**src/rtl/piso_pkg.sv**
```systemverilog
// Shared types and helpers for the parallel-in, serial-out shift register.
package piso_pkg;

  typedef enum logic {
    ST_IDLE  = 1'b0,
    ST_SHIFT = 1'b1
  } state_t;

  // Seed for the optional parity bit; 0 gives even parity over the word.
  localparam logic PARITY_EVEN = 1'b0;

  function automatic int cnt_w(input int width);
    return $clog2(width + 1);
  endfunction

endpackage

```
**src/rtl/piso_shift_register_if.sv**
```systemverilog
// Word-in / bit-out bus of the PISO shift register.
interface piso_shift_register_if #(
  parameter int WIDTH = 4
) ();
  logic [WIDTH-1:0] pdata;
  logic             load_valid;
  logic             load_ready;
  logic             shift_en;
  logic             sout;
  logic             sout_valid;
  logic             last;

  modport master (
    output pdata, load_valid, shift_en,
    input  load_ready, sout, sout_valid, last
  );

  modport slave (
    input  pdata, load_valid, shift_en,
    output load_ready, sout, sout_valid, last
  );
endinterface

```
**src/rtl/piso_bit_counter.sv**
```systemverilog
// Loadable down-counter with enable and zero flag; stops at zero.
module piso_bit_counter #(
  parameter int CW = 3
) (
  input  logic          CLK,
  input  logic          RST,
  input  logic          load,
  input  logic [CW-1:0] load_val,
  input  logic          dec,
  output logic          zero
);
  logic [CW-1:0] cnt_reg;

  always_ff @(posedge CLK or negedge RST) begin
    if (!RST) begin
      cnt_reg <= '0;
    end else if (load) begin
      cnt_reg <= load_val;
    end else if (dec && (cnt_reg != '0)) begin
      cnt_reg <= cnt_reg - CW'(1);
    end
  end

  assign zero = (cnt_reg == '0);
endmodule

```
**src/rtl/piso_shift_register.sv**
```systemverilog
// Parallel-in, serial-out shift register, MSB first, valid/ready word load.
// Define PISO_PARITY_EN to append an even-parity bit to every frame.
module piso_shift_register
  import piso_pkg::*;
#(
  parameter int WIDTH = 4
) (
  input  logic                    CLK,
  input  logic                    RST,
  piso_shift_register_if.slave    bus
);
`ifdef PISO_PARITY_EN
  localparam int SR_W = WIDTH + 1;
`else
  localparam int SR_W = WIDTH;
`endif
  localparam int            CW       = cnt_w(WIDTH);
  localparam logic [CW-1:0] CNT_LOAD = CW'(SR_W - 1);

  state_t          state_reg;
  logic [SR_W-1:0] sreg_reg;
  logic [SR_W-1:0] load_word;
  logic            cnt_zero;
  logic            load_fire;
  logic            shifting;

`ifdef PISO_PARITY_EN
  // Parity rides in the register LSB so it falls out right after data bit 0.
  assign load_word = {bus.pdata, (^bus.pdata) ^ PARITY_EVEN};
`else
  assign load_word = bus.pdata;
`endif

  assign shifting       = (state_reg == ST_SHIFT) && bus.shift_en;
  assign bus.sout_valid = (state_reg == ST_SHIFT);
  assign bus.last       = (state_reg == ST_SHIFT) && cnt_zero;
  assign bus.load_ready = (state_reg == ST_IDLE) || (bus.last && bus.shift_en);
  assign bus.sout       = bus.sout_valid & sreg_reg[SR_W-1];
  assign load_fire      = bus.load_valid && bus.load_ready;

  always_ff @(posedge CLK or negedge RST) begin
    if (!RST) begin
      state_reg <= ST_IDLE;
      sreg_reg  <= '0;
    end else if (load_fire) begin
      // Covers both an idle load and a reload on the final bit of a frame.
      state_reg <= ST_SHIFT;
      sreg_reg  <= load_word;
    end else if (shifting) begin
      sreg_reg <= {sreg_reg[SR_W-2:0], 1'b0};
      if (cnt_zero) begin
        state_reg <= ST_IDLE;
      end
    end
  end

  piso_bit_counter #(
    .CW (CW)
  ) u_counter (
    .CLK      (CLK),
    .RST      (RST),
    .load     (load_fire),
    .load_val (CNT_LOAD),
    .dec      (shifting && !load_fire),
    .zero     (cnt_zero)
  );
endmodule

```
**src/flat_wrapper.sv**
```systemverilog
// flat-port wrapper written by rule: the top's interface ports become plain ports
module piso_shift_register_flat import piso_pkg::*;
#(
  parameter int WIDTH = 4
)
  (CLK, RST, bus_pdata, bus_load_valid, bus_shift_en, bus_load_ready, bus_sout, bus_sout_valid, bus_last);
  piso_shift_register_if #(.WIDTH(WIDTH)) bus_i ();
  input  logic CLK;
  input  logic RST;
  input wire logic [$bits(bus_i.pdata)-1:0] bus_pdata;
  input wire logic [$bits(bus_i.load_valid)-1:0] bus_load_valid;
  input wire logic [$bits(bus_i.shift_en)-1:0] bus_shift_en;
  output wire logic [$bits(bus_i.load_ready)-1:0] bus_load_ready;
  output wire logic [$bits(bus_i.sout)-1:0] bus_sout;
  output wire logic [$bits(bus_i.sout_valid)-1:0] bus_sout_valid;
  output wire logic [$bits(bus_i.last)-1:0] bus_last;
  assign bus_i.pdata = bus_pdata;
  assign bus_i.load_valid = bus_load_valid;
  assign bus_i.shift_en = bus_shift_en;
  assign bus_load_ready = bus_i.load_ready;
  assign bus_sout = bus_i.sout;
  assign bus_sout_valid = bus_i.sout_valid;
  assign bus_last = bus_i.last;
  piso_shift_register #(.WIDTH(WIDTH)) u_core (.CLK(CLK), .RST(RST), .bus(bus_i));
endmodule
```
**config.mk**
```make
export PLATFORM = ihp-sg13g2
export DESIGN_NAME = piso_shift_register_flat
export DESIGN_NICKNAME = d
export VERILOG_FILES = /design/src/rtl/piso_pkg.sv /design/src/rtl/piso_shift_register_if.sv /design/src/rtl/piso_bit_counter.sv /design/src/rtl/piso_shift_register.sv /design/src/flat_wrapper.sv
export SDC_FILE = /design/constraint.sdc
export NUM_CORES = 1
export LEC_CHECK = 0
export CAP_MARGIN = 20
export CORE_AREA = 18 18 81 84
export CTS_BUF_LIST = sg13g2_buf_2 sg13g2_buf_4 sg13g2_buf_8
export CTS_CLUSTER_DIAMETER = 200
export DETAILED_ROUTE_END_ITERATION = 6
export DIE_AREA = 0 0 99 102
export DONT_BUFFER_PORTS = 1
export GPL_ROUTABILITY_DRIVEN = 0
export SLEW_MARGIN = 20
export SYNTH_ARGS = -nofsm -noshare
export SYNTH_HDL_FRONTEND = slang
export SYNTH_SLANG_ARGS = --single-unit
```
**constraint.sdc**
```tcl
create_clock -name CLK -period 2.6 [get_ports CLK]
set_clock_uncertainty 0.15 [all_clocks]
set_input_delay 0.52 -clock CLK [delete_from_list [all_inputs] [get_ports CLK]]
set_output_delay 0.52 -clock CLK [all_outputs]
set_load 0.02 [all_outputs]
```
* After elaboration in Yosys (flattened, before gate mapping)
Index checks and enable logic that the tools add are counted.
** Operators by class
- $add $sub $neg :: 1
- Mux-type cells :: 7
- Reduce and logical (&&, ||, !) cells :: 14
- Bitwise logic cells :: 2
** Operators by type and width (count)
- 4-bit 2-to-1 mux :: 2
- 1-bit logical AND :: 6
- 3-bit 2-to-1 mux :: 2
- 2-bit nonzero test :: 3
- 3-bit zero test :: 1
- 1-bit 2-to-1 mux :: 3
- 3-bit nonzero test :: 1
- 3-bit by 1-bit subtractor with 3-bit output (second input constant) :: 1
- 2-bit AND reduction :: 1
- 1-bit AND :: 1
- 1-bit zero test :: 1
- 1-bit logical OR :: 1
- 1-bit NOT :: 1
** Storage, ports and cells
- Bits in registers :: 8
- Word-level logic and storage cells :: 27
- Output and inout bits :: 4
- Input port bits :: 8

* Logic depth before layout (Yosys ltp)
Gate-level depths: netlist of run 1.
- Word-level depth :: 10
- Gate-level depth with buffers :: 5
- Gate-level depth less buffers :: 4

* Hierarchy
A second synthesis of run 1 with hierarchy kept.
** Second synthesis, totals
- Cells, all modules :: 62
- Area total of the unflattened synthesis :: 925.3 µm²
** Modules (own cells, without submodules)
- piso_shift_register :: sequential area each 244.9 µm², area an instance 629.6 µm², instances 1, cells an instance 45
- piso_bit_counter :: sequential area each 147.0 µm², area an instance 295.7 µm², instances 1, cells an instance 17

* Worst setup path before layout of run 1
OpenSTA, ideal clock, no wires.
- Kind :: input -> output
- From :: input bus_shift_en
- To :: output bus_load_ready
- Data arrival time :: 674 ps
- Cell stages on the path :: 1
- Data required time :: 1930 ps
- Buffers on the path :: 0
- Path slack :: 1256 ps
- Cells stage by stage :: a21o_2
** Between the ends
- Word-level cells in the longest chain between the ends :: 2
** RTL lines
- from (decl) :: line flat_wrapper.sv:12 : input wire logic [$bits(bus_i.shift_en)-1:0] bus_shift_en;
- 1-bit logical AND :: line piso_shift_register.sv:37 : assign bus.load_ready = (state_reg == ST_IDLE) || (bus.last && bus.shift_en);
- 1-bit logical OR :: line piso_shift_register.sv:37
- to (decl) :: line flat_wrapper.sv:13 : output wire logic [$bits(bus_i.load_ready)-1:0] bus_load_ready;
No other way between the ends.

* Final worst setup path of run 1
- From :: register u_core.state_reg (netlist: u_core.bus.sout_valid)
- To :: output bus_last
** Between the ends
- Word-level cells in the longest chain between the ends :: 1
** RTL lines
- from (decl) :: line piso_shift_register.sv:20 : state_t state_reg;
- from (signal assigned) :: line piso_shift_register.sv:43 : state_reg <= ST_IDLE;
- from (signal assigned) :: line piso_shift_register.sv:47 : state_reg <= ST_SHIFT;
- from (signal assigned) :: line piso_shift_register.sv:52 : state_reg <= ST_IDLE;
- 1-bit logical AND :: line piso_shift_register.sv:36 : assign bus.last = (state_reg == ST_SHIFT) && cnt_zero;
- to (decl) :: line flat_wrapper.sv:16 : output wire logic [$bits(bus_i.last)-1:0] bus_last;
No other way between the ends.

==> results of run 1 <==
## logic make-up (layout without fill, tap and decap cells)
group                     Yosys count  in the layout  synth area share, %
AOI/OAI and AO/OA                  13             13                 17.6
xor gates and xnor gates            2              2                 3.87
DFF                                 8              8                 52.2
buffers and inverters               8             11                 8.21
and+or+nand+nor                    15             15                 18.1
## synthesized netlist by cell type (all sizes together)
| library cell | count | share of area, % |
|---|---|---|
| a22oi | 5 | 7.2 |
| o21ai | 5 | 6.0 |
| a21o | 1 | 1.9 |
| nor3 | 4 | 5.8 |
| inv | 7 | 5.1 |
| xnor2 | 2 | 3.9 |
| nand3 | 1 | 1.2 |
| a21oi | 2 | 2.4 |
| nand2 | 5 | 5.3 |
| and2 | 1 | 1.2 |
| buf | 1 | 3.1 |
| nor2b | 2 | 2.4 |
| nor2 | 1 | 0.97 |
| dfrbpq | 8 | 52 |
| or2 | 1 | 1.2 |
## layout by cell type (no fill, tap or decap), drive strengths merged, types with 2 or more instances in the layout
| cell | instances |
|---|---|
| nor2b | 2 |
| dfrbpq | 8 |
| buf | 4 |
| inv | 7 |
| nor3 | 4 |
| nand2 | 5 |
| a21oi | 2 |
| xnor2 | 2 |
| a22oi | 5 |
| o21ai | 5 |
## critical path, delay by kind of cell, from the launching register on
family / cells / cell delay, ns
and+or+nand+nor: 1 / 0.29
DFF: 1 / 0.27
buffers and inverters: 1 / 0.08
## final timing paths
kind	end	slack (ns)	start
worst min-delay path	u_core.sreg_reg[0]	0.14	u_core.sreg_reg[0]
worst max-delay path	bus_last	1.14	u_core.bus.sout_valid
worst max register to register	u_core.sreg_reg[1]	1.45	u_core.bus.sout_valid
max in group asynchronous	u_core.sreg_reg[3]	1.96	RST
worst min register to register	u_core.sreg_reg[0]	0.14	u_core.sreg_reg[0]
min in group asynchronous	u_core.sreg_reg[1]	0.32	RST
## power groups by stage
stage	clock [mW]	combinational, mW	sequential (mW)
after CTS	0.0479	0.105	0.253
after global placement	0	0.102	0.255
final	0.0468	0.103	0.253
after detailed placement	0	0.104	0.256
after global routing	0.0520	0.114	0.257
after floorplan	0	0.0935	0.249
## per-stage QoR
stage	utilization [%]	cell area, um^2	cells
after floorplan	-	751	46
after global placement	18.3	735	46
after detailed placement	18.3	735	46
after CTS	19.0	762	49
after global routing	19.0	762	49
final	19.0	762	49
## cell type report
class,count,area share (%)
clock buffers,3,3.57
inverters,7,5.00
multi-input cells,30,39.0
flip-flops and latches,8,51.4
repair buffers,1,0.952
## per-layer routing
layer   up-vias  wire [um]
Metal1      169          -
Metal2      140        660
Metal3        9        555
Metal4        0         32
Metal5        -          0
==> qor.csv, run 1 <==
stage,metric,value,unit
clocking,cts_max_path_buffers,2,
cells_and_area,final_nets,59,
power_and_ir_drop,netSwitchingPower,0.112,mW
worst_setup_path,rr_worst_depth,5,
power_and_ir_drop,switching_share,27.7,%
global_routing,track_usage,1.87,%
sta,period_share,56.3,%
cells_and_area,multi_input_comb_area,298,um^2
run,drv_cap,0,
sta,rsz0062_at_grt,no,
placement,portBuffers,0,
global_routing,grtUsagemetal2,4.42,%
worst_setup_path,max_stage_delay,0.29,ns
power_and_ir_drop,pwr-share-seq,62.7,%
worst_setup_path,crit_type,register to output pin,
placement,place_hpwl,1070,um
route,drtIter0Drc,23,
route,via_per_inst,6.49,
die,taps,0,
clocking,root_buffer,buf_2,
global_routing,grt_pass1_wl,1900,um
global_routing,grt_overflow_total,0,
cells_and_area,area_growth_syn_to_layout,1.45,%
route,postRouteAntennaNets,0,
power_and_ir_drop,p_int,0.291,mW
sta,relSlewSlack,87.3,%
power_and_ir_drop,totalPowerFinal,0.403,mW
route,drc_errors,0,
logic_synthesis,avgSynthCellArea,16.3,um^2
worst_setup_path,crit_required,1.93,ns
worst_setup_path,cp_slowest_cell,nor3_1,
die,core,4010,um^2
route,wl_per_cell,25.5,um
clocking,clkSinkCount,8,
clocking,ctsResizeCount,0,
logic_synthesis,yosys_warnings,1,
die,start_util,18.7,%
clocking,numCtsBuffers,3,
die,dieArea,10100,um^2
global_routing,grt_antenna_before_repair,0,
worst_hold_path,worstHoldPathType,register to register,
global_routing,grt-busiest-layer,Metal2,
clocking,clk_pin_slew,0.05,ns
logic_synthesis,ys_types,17,
route,vias,318,
logic_synthesis,seq_area_frac_synth,52.2,%
cells_and_area,diodes,0,
worst_setup_path,crit_chain,"inv_1, nor3_1",
sta,fmax,0.683,GHz
route,first_pass_iters,4,
sta,slew_violations,0,
die,ios,12,
worst_setup_path,start_kind,register,
logic_synthesis,syn_area,751,um^2
worst_hold_path,hold_depth,2,
sta,holdWs,0.141,ns
route,routed_wl,1250,um
sta,worst_slack,1.14,ns
sta,finalSetupViolCount,0,
logic_synthesis,synth_seq_cells,8,
placement,dp_slack,1.24,ns
die,die_y,102,um
worst_setup_path,end_kind,output pin,
power_and_ir_drop,peakVddDrop,734,uV
logic_synthesis,syn_nets,54,
sta,tns,0,ns
sta,finalCriticalPeriod,1.46,ns
cells_and_area,final-seq-area,392,um^2
worst_setup_path,cp_max_fo,4,
global_routing,grt_pass1_vias,312,
global_routing,grt_max_degree,9,
global_routing,metal4_usage,0,%
clocking,cts_max_level,1,
power_and_ir_drop,powerDensity,529,nW/um^2
clocking,cts_setup_buffers,0,
sta,hold_viol_final,0,
logic_synthesis,syn_inst,46,
run_status,status,completed,
power_and_ir_drop,comb_power_share,25.7,%
clocking,cts_tree,built,
sta,worstMarginPinSlew,0.319,ns
cells_and_area,largest_register_ff_count,4,
power_and_ir_drop,power.leakage,202,nW
worst_setup_path,arrival,0.79,ns
cells_and_area,drive_gt1_share,12.2,%
global_routing,metal3_usage,3.16,%
clocking,cts_hold_buf,0,
power_and_ir_drop,clkPwrFrac,11.6,%
die,rows,17,
cells_and_area,fillers,299,
sta,drv_fanout,0,
die,die_width,99,um
clocking,insertion_delay,0.15,ns
(Power assumes the default switching activity.)
==> run 2, diff against run 1 <==
--- a/config.mk
+++ b/config.mk
@@ -5,6 +5,7 @@
 export SDC_FILE = /design/constraint.sdc
 export NUM_CORES = 1
 export LEC_CHECK = 0
+export ABC_AREA = 1
 export CAP_MARGIN = 20
 export CORE_AREA = 18 18 81 84
 export CTS_BUF_LIST = sg13g2_buf_2 sg13g2_buf_4 sg13g2_buf_8
==> constraint.sdc (replaced) <==
create_clock -name CLK -period 1.4 [get_ports CLK]
set_clock_uncertainty 0.15 [all_clocks]
set_input_delay 0.28 -clock CLK [delete_from_list [all_inputs] [get_ports CLK]]
set_output_delay 0.28 -clock CLK [all_outputs]
set_load 0.02 [all_outputs]
==> qor.csv, run 2 <==
stage,metric,value,unit,change
run_status,status,completed,,
power_and_ir_drop,switching_share,28.8,%,+1.1 points
global_routing,grt_antenna_before_repair,0,,unchanged
cells_and_area,layout_commonest_cell,nand2_1,,
logic_synthesis,synth_common_cells,"nand2_1, inv_1, nand3_1, dfrbpq_1, o21ai_1",,
die,ios,12,,unchanged
logic_synthesis,avgSynthCellArea,13.9,um^2,-15%
global_routing,grt_overflow_total,0,,unchanged
clocking,cts_max_level,1,,unchanged
die,die_width,99,um,unchanged
route,postRouteAntennaNets,0,,unchanged
worst_setup_path,arrival,0.79,ns,about the same
cells_and_area,mostFrequentLayoutCells,"nand2_1, inv_1, nand3_1",,
die,taps,0,,unchanged
logic_synthesis,yosysTopAreaCell,dfrbpq_1,,
route,drtIter0Drc,13,,-43%
placement,portBuffers,0,,unchanged
power_and_ir_drop,pwr-share-seq,61.7,%,-1.0 points
sta,period_share,86.9,%,
clocking,insertion_delay,0.15,ns,about the same
cells_and_area,final_cells,57,,+16%
die,dieArea,10100,um^2,unchanged
route,via_per_inst,5.77,,-11%
power_and_ir_drop,comb_power_share,26.5,%,+0.8 points
worst_setup_path,start_kind,register,,
power_and_ir_drop,peakVddDrop,3460,uV,+370%
route,routed_wl,1370,um,+9.4%
clocking,cts_hold_buf,0,,unchanged
worst_setup_path,crit_required,0.97,ns,-0.96 ns
logic_synthesis,synthFlopType,dfrbpq_1,,
sta,finalCriticalPeriod,1.22,ns,
logic_synthesis,syn_inst,54,,+17%
power_and_ir_drop,powerDensity,956,nW/um^2,+81%
cells_and_area,final_nets,67,,+14%
sta,worst_slack,0.184,ns,-0.952 ns
placement,dp_slack,0.210,ns,-1.03 ns
sta,finalSetupViolCount,0,,unchanged
global_routing,grt_pass1_vias,312,,unchanged
cells_and_area,area_growth_syn_to_layout,3.63,%,
global_routing,grt_pass1_wl,2180,um,+15%
global_routing,grt_max_degree,9,,unchanged
sta,hold_viol_final,0,,unchanged
power_and_ir_drop,p_int,0.528,mW,+81%
die,core,4010,um^2,unchanged
clocking,root_buffer,buf_2,,
logic_synthesis,synthTopCellsByArea,"dfrbpq_1, nand2_1, nand3_1",,
sta,fmax,0.822,GHz,
die,die_y,102,um,unchanged
cells_and_area,drive_gt1_share,8.77,%,-3.5 points
sta,slew_violations,0,,unchanged
logic_synthesis,seq_area_frac_synth,52.3,%,+0.11 points
power_and_ir_drop,netSwitchingPower,0.214,mW,+92%
sta,drv_fanout,0,,unchanged
logic_synthesis,synth_most_common_cell,nand2_1,,
sta,relSlewSlack,87.9,%,+0.62 points
route,first_pass_iters,4,,unchanged
placement,dp_cells,54,,+17%
route,vias,329,,+3.5%
route,wl_per_cell,24.0,um,-5.9%
worst_hold_path,worstHoldPathType,primary input to asynchronous set/reset pin,,
clocking,cts_max_path_buffers,2,,unchanged
worst_setup_path,max_stage_delay,0.20,ns,-0.09 ns
cells_and_area,largest_register_ff_count,4,,unchanged
worst_setup_path,end_kind,output pin,,
sta,worstMarginPinSlew,0.304,ns,-0.0155 ns
die,rows,17,,unchanged
clocking,clkSinkCount,8,,unchanged
clocking,numCtsBuffers,3,,unchanged
sta,tns,0,ns,unchanged
route,drc_errors,0,,unchanged
worst_setup_path,cp_max_fo,4,,unchanged
power_and_ir_drop,clkPwrFrac,11.9,%,+0.3 points
die,start_util,18.7,%,-0.045 points
clocking,cts_tree,built,,
run,drv_cap,0,,unchanged
cells_and_area,diodes,0,,unchanged
logic_synthesis,syn_area,749,um^2,-0.24%
sta,rsz0062_at_grt,no,,
worst_setup_path,cp_slowest_cell,dfrbpq_1,,
logic_synthesis,synth_seq_cells,8,,unchanged
power_and_ir_drop,power.leakage,204,nW,+0.96%
logic_synthesis,syn_nets,62,,+15%
placement,place_hpwl,1100,um,+2.4%
global_routing,track_usage,2.24,%,+0.38 points
clocking,clk_pin_slew,0.05,ns,about the same
logic_synthesis,ys_types,11,,-6
worst_setup_path,crit_type,register to output pin,,
sta,holdWs,0.0698,ns,-0.0715 ns
logic_synthesis,yosysTopAreaCellShare,52.3,%,+0.11 points
clocking,cts_setup_buffers,0,,unchanged
clocking,ctsResizeCount,0,,unchanged
logic_synthesis,yosys_warnings,1,,unchanged
worst_setup_path,crit_chain,"nor2_1, nand2_1, nor2b_1",,
cells_and_area,fillers,292,,-2.3%
## run 2: cell type report
type | count | area [um^2] | area share, %
Clock buffer | 3 | 27.2 | 3.50
Inverter | 10 | 59.9 | 7.71
Sequential cell | 8 | 392 | 50.5
Multi-Input combinational cell | 36 | 298 | 38.3
## run 2: power groups by stage
stage	registers [mW]	logic, mW	clock network, mW
5_1_grt	0.465	0.228	0.106
2_1_floorplan	0.453	0.164	0
3_5_place_dp	0.462	0.200	0
6_report	0.457	0.196	0.0882
4_1_cts	0.458	0.201	0.0926
3_3_place_gp	0.461	0.199	0
## run 2: cell families (layout without fill, tap and decap cells)
| logic type | Yosys count | in the layout | synth area share, % |
|---|---|---|---|
| buffers and inverters | 10 | 13 | 7.99 |
| flip-flops | 8 | 8 | 52.3 |
| AO/OA/AOI/OAI | 6 | 6 | 7.26 |
| AND/OR/NAND/NOR | 30 | 30 | 32.4 |
## run 2: worst paths after layout
kind                                                  start                           to  slack [ns]  depth (start not counted)
worst max-delay path            u_core.u_counter.cnt_reg[0]                     bus_last        0.18                          3
worst min-delay path                                    RST           u_core.sreg_reg[3]        0.07                          0
worst max register to register        u_core.bus.sout_valid  u_core.u_counter.cnt_reg[1]        0.21                          4
worst min register to register           u_core.sreg_reg[1]           u_core.sreg_reg[1]        0.15                          2
max in group asynchronous                               RST           u_core.sreg_reg[0]        1.00                          0
min in group CLK                             bus_load_valid        u_core.bus.sout_valid        0.07                          2
## run 2: per-stage QoR
step	instance area, um^2	power (mW)	utilization, %
after floorplan	749	0.618	-
after global placement	749	0.661	18.7
after detailed placement	749	0.662	18.7
after CTS	777	0.751	19.4
after global routing	777	0.799	19.4
final	777	0.742	19.4
## run 2: worst max-delay path, delay by kind of cell (launching register included)
family | cells | cell delay, ns
AND/OR/NAND/NOR | 3 | 0.43
flip-flops | 1 | 0.20
## run 2: layer usage
layer   routed length, um  GRT usage (%)  part of all wire, %  up-vias
Metal2                674           4.70                   49      146
Metal3                685           4.27                   50        2
Metal5                  0              0                    0        -
Metal1                  -              -                    -      181
Metal4                  7              0                 0.51        0
==> run 3, diff against run 2 <==
--- a/config.mk
+++ b/config.mk
@@ -14,6 +14,7 @@
 export DIE_AREA = 0 0 99 102
 export DONT_BUFFER_PORTS = 1
 export GPL_ROUTABILITY_DRIVEN = 0
+export PLACE_DENSITY = 0.36
 export SLEW_MARGIN = 20
 export SYNTH_ARGS = -nofsm -noshare
 export SYNTH_HDL_FRONTEND = slang
==> qor.csv, run 3 (synthesis gave the netlist of run 2 again) <==
stage,metric,value,unit,change
run_status,status,completed,,
sta,holdWs,0.0656,ns,-0.00424 ns
sta,finalSetupViolCount,0,,unchanged
route,wl_per_cell,26.0,um,+8.4%
die,die_width,99,um,unchanged
cells_and_area,fillers,305,,+4.5%
route,postRouteAntennaNets,0,,unchanged
route,drc_errors,0,,unchanged
worst_setup_path,cp_slowest_cell,o21ai_1,,
die,rows,17,,unchanged
cells_and_area,largest_register_ff_count,4,,unchanged
clocking,cts_hold_buf,0,,unchanged
cells_and_area,mostFrequentLayoutCells,"nand2_1, inv_1, nand3_1",,
die,die_y,102,um,unchanged
cells_and_area,final_nets,67,,unchanged
worst_setup_path,crit_chain,"o21ai_1, o21ai_1, o21ai_1, nand2_1",,
die,dieArea,10100,um^2,unchanged
global_routing,grt_max_degree,9,,unchanged
sta,period_share,88.4,%,+1.5 points
cells_and_area,area_growth_syn_to_layout,3.63,%,unchanged
sta,drv_fanout,0,,unchanged
global_routing,metal4_usage,0,%,unchanged
worst_setup_path,r2r_start,u_core.bus.sout_valid,,
clocking,cts_setup_buffers,0,,unchanged
worst_setup_path,max_stage_delay,0.35,ns,+0.15 ns
cells_and_area,drive_gt1_share,8.77,%,unchanged
global_routing,grt_pass1_wl,2440,um,+12%
die,ios,12,,unchanged
power_and_ir_drop,totalPowerFinal,0.753,mW,+1.5%
clocking,insertion_delay,0.15,ns,about the same
route,metal4_wirelength,3,um,-57%
sta,rsz0062_at_grt,no,,
worst_setup_path,end_kind,register,,
sta,worstMarginPinSlew,0.357,ns,+0.0532 ns
route,drtIter0Drc,11,,-2
clocking,cts_tree,built,,
clocking,cts_max_level,1,,unchanged
clocking,cts_max_path_buffers,2,,unchanged
cells_and_area,layout_commonest_cell,nand2_1,,
cells_and_area,multi_input_comb_area,298,um^2,unchanged
worst_setup_path,arrival,1.13,ns,+0.34 ns
cells_and_area,diodes,0,,unchanged
power_and_ir_drop,powerDensity,970,nW/um^2,+1.5%
sta,relSlewSlack,85.8,%,-2.1 points
sta,tns,0,ns,unchanged
die,taps,0,,unchanged
clocking,root_buffer,buf_2,,
sta,fmax,0.808,GHz,-1.7%
route,vias,346,,+5.2%
route,routed_wl,1480,um,+8.4%
route,wl_metal3,720,um,+5.1%
global_routing,grt_overflow_total,0,,unchanged
power_and_ir_drop,peakVddDrop,11000,uV,+220%
clocking,clk_pin_slew,0.05,ns,about the same
placement,dp_slack,0.186,ns,-0.0237 ns
worst_setup_path,crit_start,u_core.bus.sout_valid,,
worst_setup_path,r2r-end,u_core.u_counter.cnt_reg[1],,
worst_setup_path,start_kind,register,,
clocking,clkSinkCount,8,,unchanged
global_routing,grt_antenna_before_repair,0,,unchanged
placement,portBuffers,0,,unchanged
die,start_util,18.7,%,unchanged
run,drv_cap,0,,unchanged
clocking,ctsResizeCount,0,,unchanged
power_and_ir_drop,power.leakage,201,nW,-1.7%
route,first_pass_iters,2,,-2
worst_setup_path,rrSetupSlack,0.16,ns,-0.05 ns
global_routing,track_usage,2.36,%,+0.11 points
global_routing,grt_pass1_vias,375,,+20%
sta,finalCriticalPeriod,1.24,ns,+0.0213 ns
worst_setup_path,cp_max_fo,7,,+3
worst_setup_path,crit_type,register to register,,
die,core,4010,um^2,unchanged
route,wirelength_metal2,758,um,+12%
global_routing,metal3_usage,4.20,%,-0.074 points
worst_setup_path,rr_worst_depth,4,,unchanged
sta,slew_violations,0,,unchanged
clocking,numCtsBuffers,3,,unchanged
worst_setup_path,cp_common_cell,o21ai_1,,
cells_and_area,final-seq-area,392,um^2,unchanged
worst_setup_path,crit_required,1.29,ns,+0.32 ns
global_routing,grt-busiest-layer,Metal2,,
worst_hold_path,worstHoldPathType,primary input to asynchronous set/reset pin,,
placement,place_hpwl,1150,um,+4.6%
sta,worst_slack,0.162,ns,-0.0213 ns
global_routing,grtUsagemetal2,5.31,%,+0.61 points
route,via_per_inst,6.07,,+5.2%
sta,hold_viol_final,0,,unchanged
run 3: cell counts in the layout (fill, tap and decap cells not counted):
Identical to the previous run, type by type.
run 3: per-stage QoR:
| stage | std cells | cell area [um^2] | util (%) |
|---|---|---|---|
| 2_1_floorplan | 54 | 749 | - |
| 3_3_place_gp | 54 | 749 | 18.7 |
| 3_5_place_dp | 54 | 749 | 18.7 |
| 4_1_cts | 57 | 777 | 19.4 |
| 5_1_grt | 57 | 777 | 19.4 |
| 6_report | 57 | 777 | 19.4 |
run 3: worst max-delay path by stage:
stage                                             end  slack [ns]  cells past startpoint
after floorplan           u_core.u_counter.cnt_reg[1]        0.35                      5
after global placement    u_core.u_counter.cnt_reg[1]        0.23                      4
after detailed placement  u_core.u_counter.cnt_reg[1]        0.19                      4
after CTS                 u_core.u_counter.cnt_reg[1]        0.17                      4
after global routing      u_core.u_counter.cnt_reg[1]        0.01                      4
final                     u_core.u_counter.cnt_reg[1]        0.16                      4
run 3: area by class of cell:
cell class	count	share of cell area [%]
sequential	8	50.5
multi-input combinational	36	38.3
inverter	10	7.71
clock buffer	3	3.50
run 3: worst max-delay path, delay by kind of cell (launching register included):
family	cells	cell delay, ns
AND/OR/NAND/NOR	1	0.07
flip-flops	1	0.28
AO/OA/AOI/OAI	3	0.63
run 3: power breakdown:
group / internal [mW] / switching (mW) / total [mW]
sequential: 0.419 / 0.0387 / 0.458
clock: 0.0425 / 0.0531 / 0.0958
combinational: 0.0659 / 0.134 / 0.200
total: 0.528 / 0.225 / 0.753
run 3: layer usage:
layer,part of all wire [%],up-vias
Metal5,0,-
Metal4,0.20,0
Metal3,49,2
Metal2,51,162
Metal1,-,182
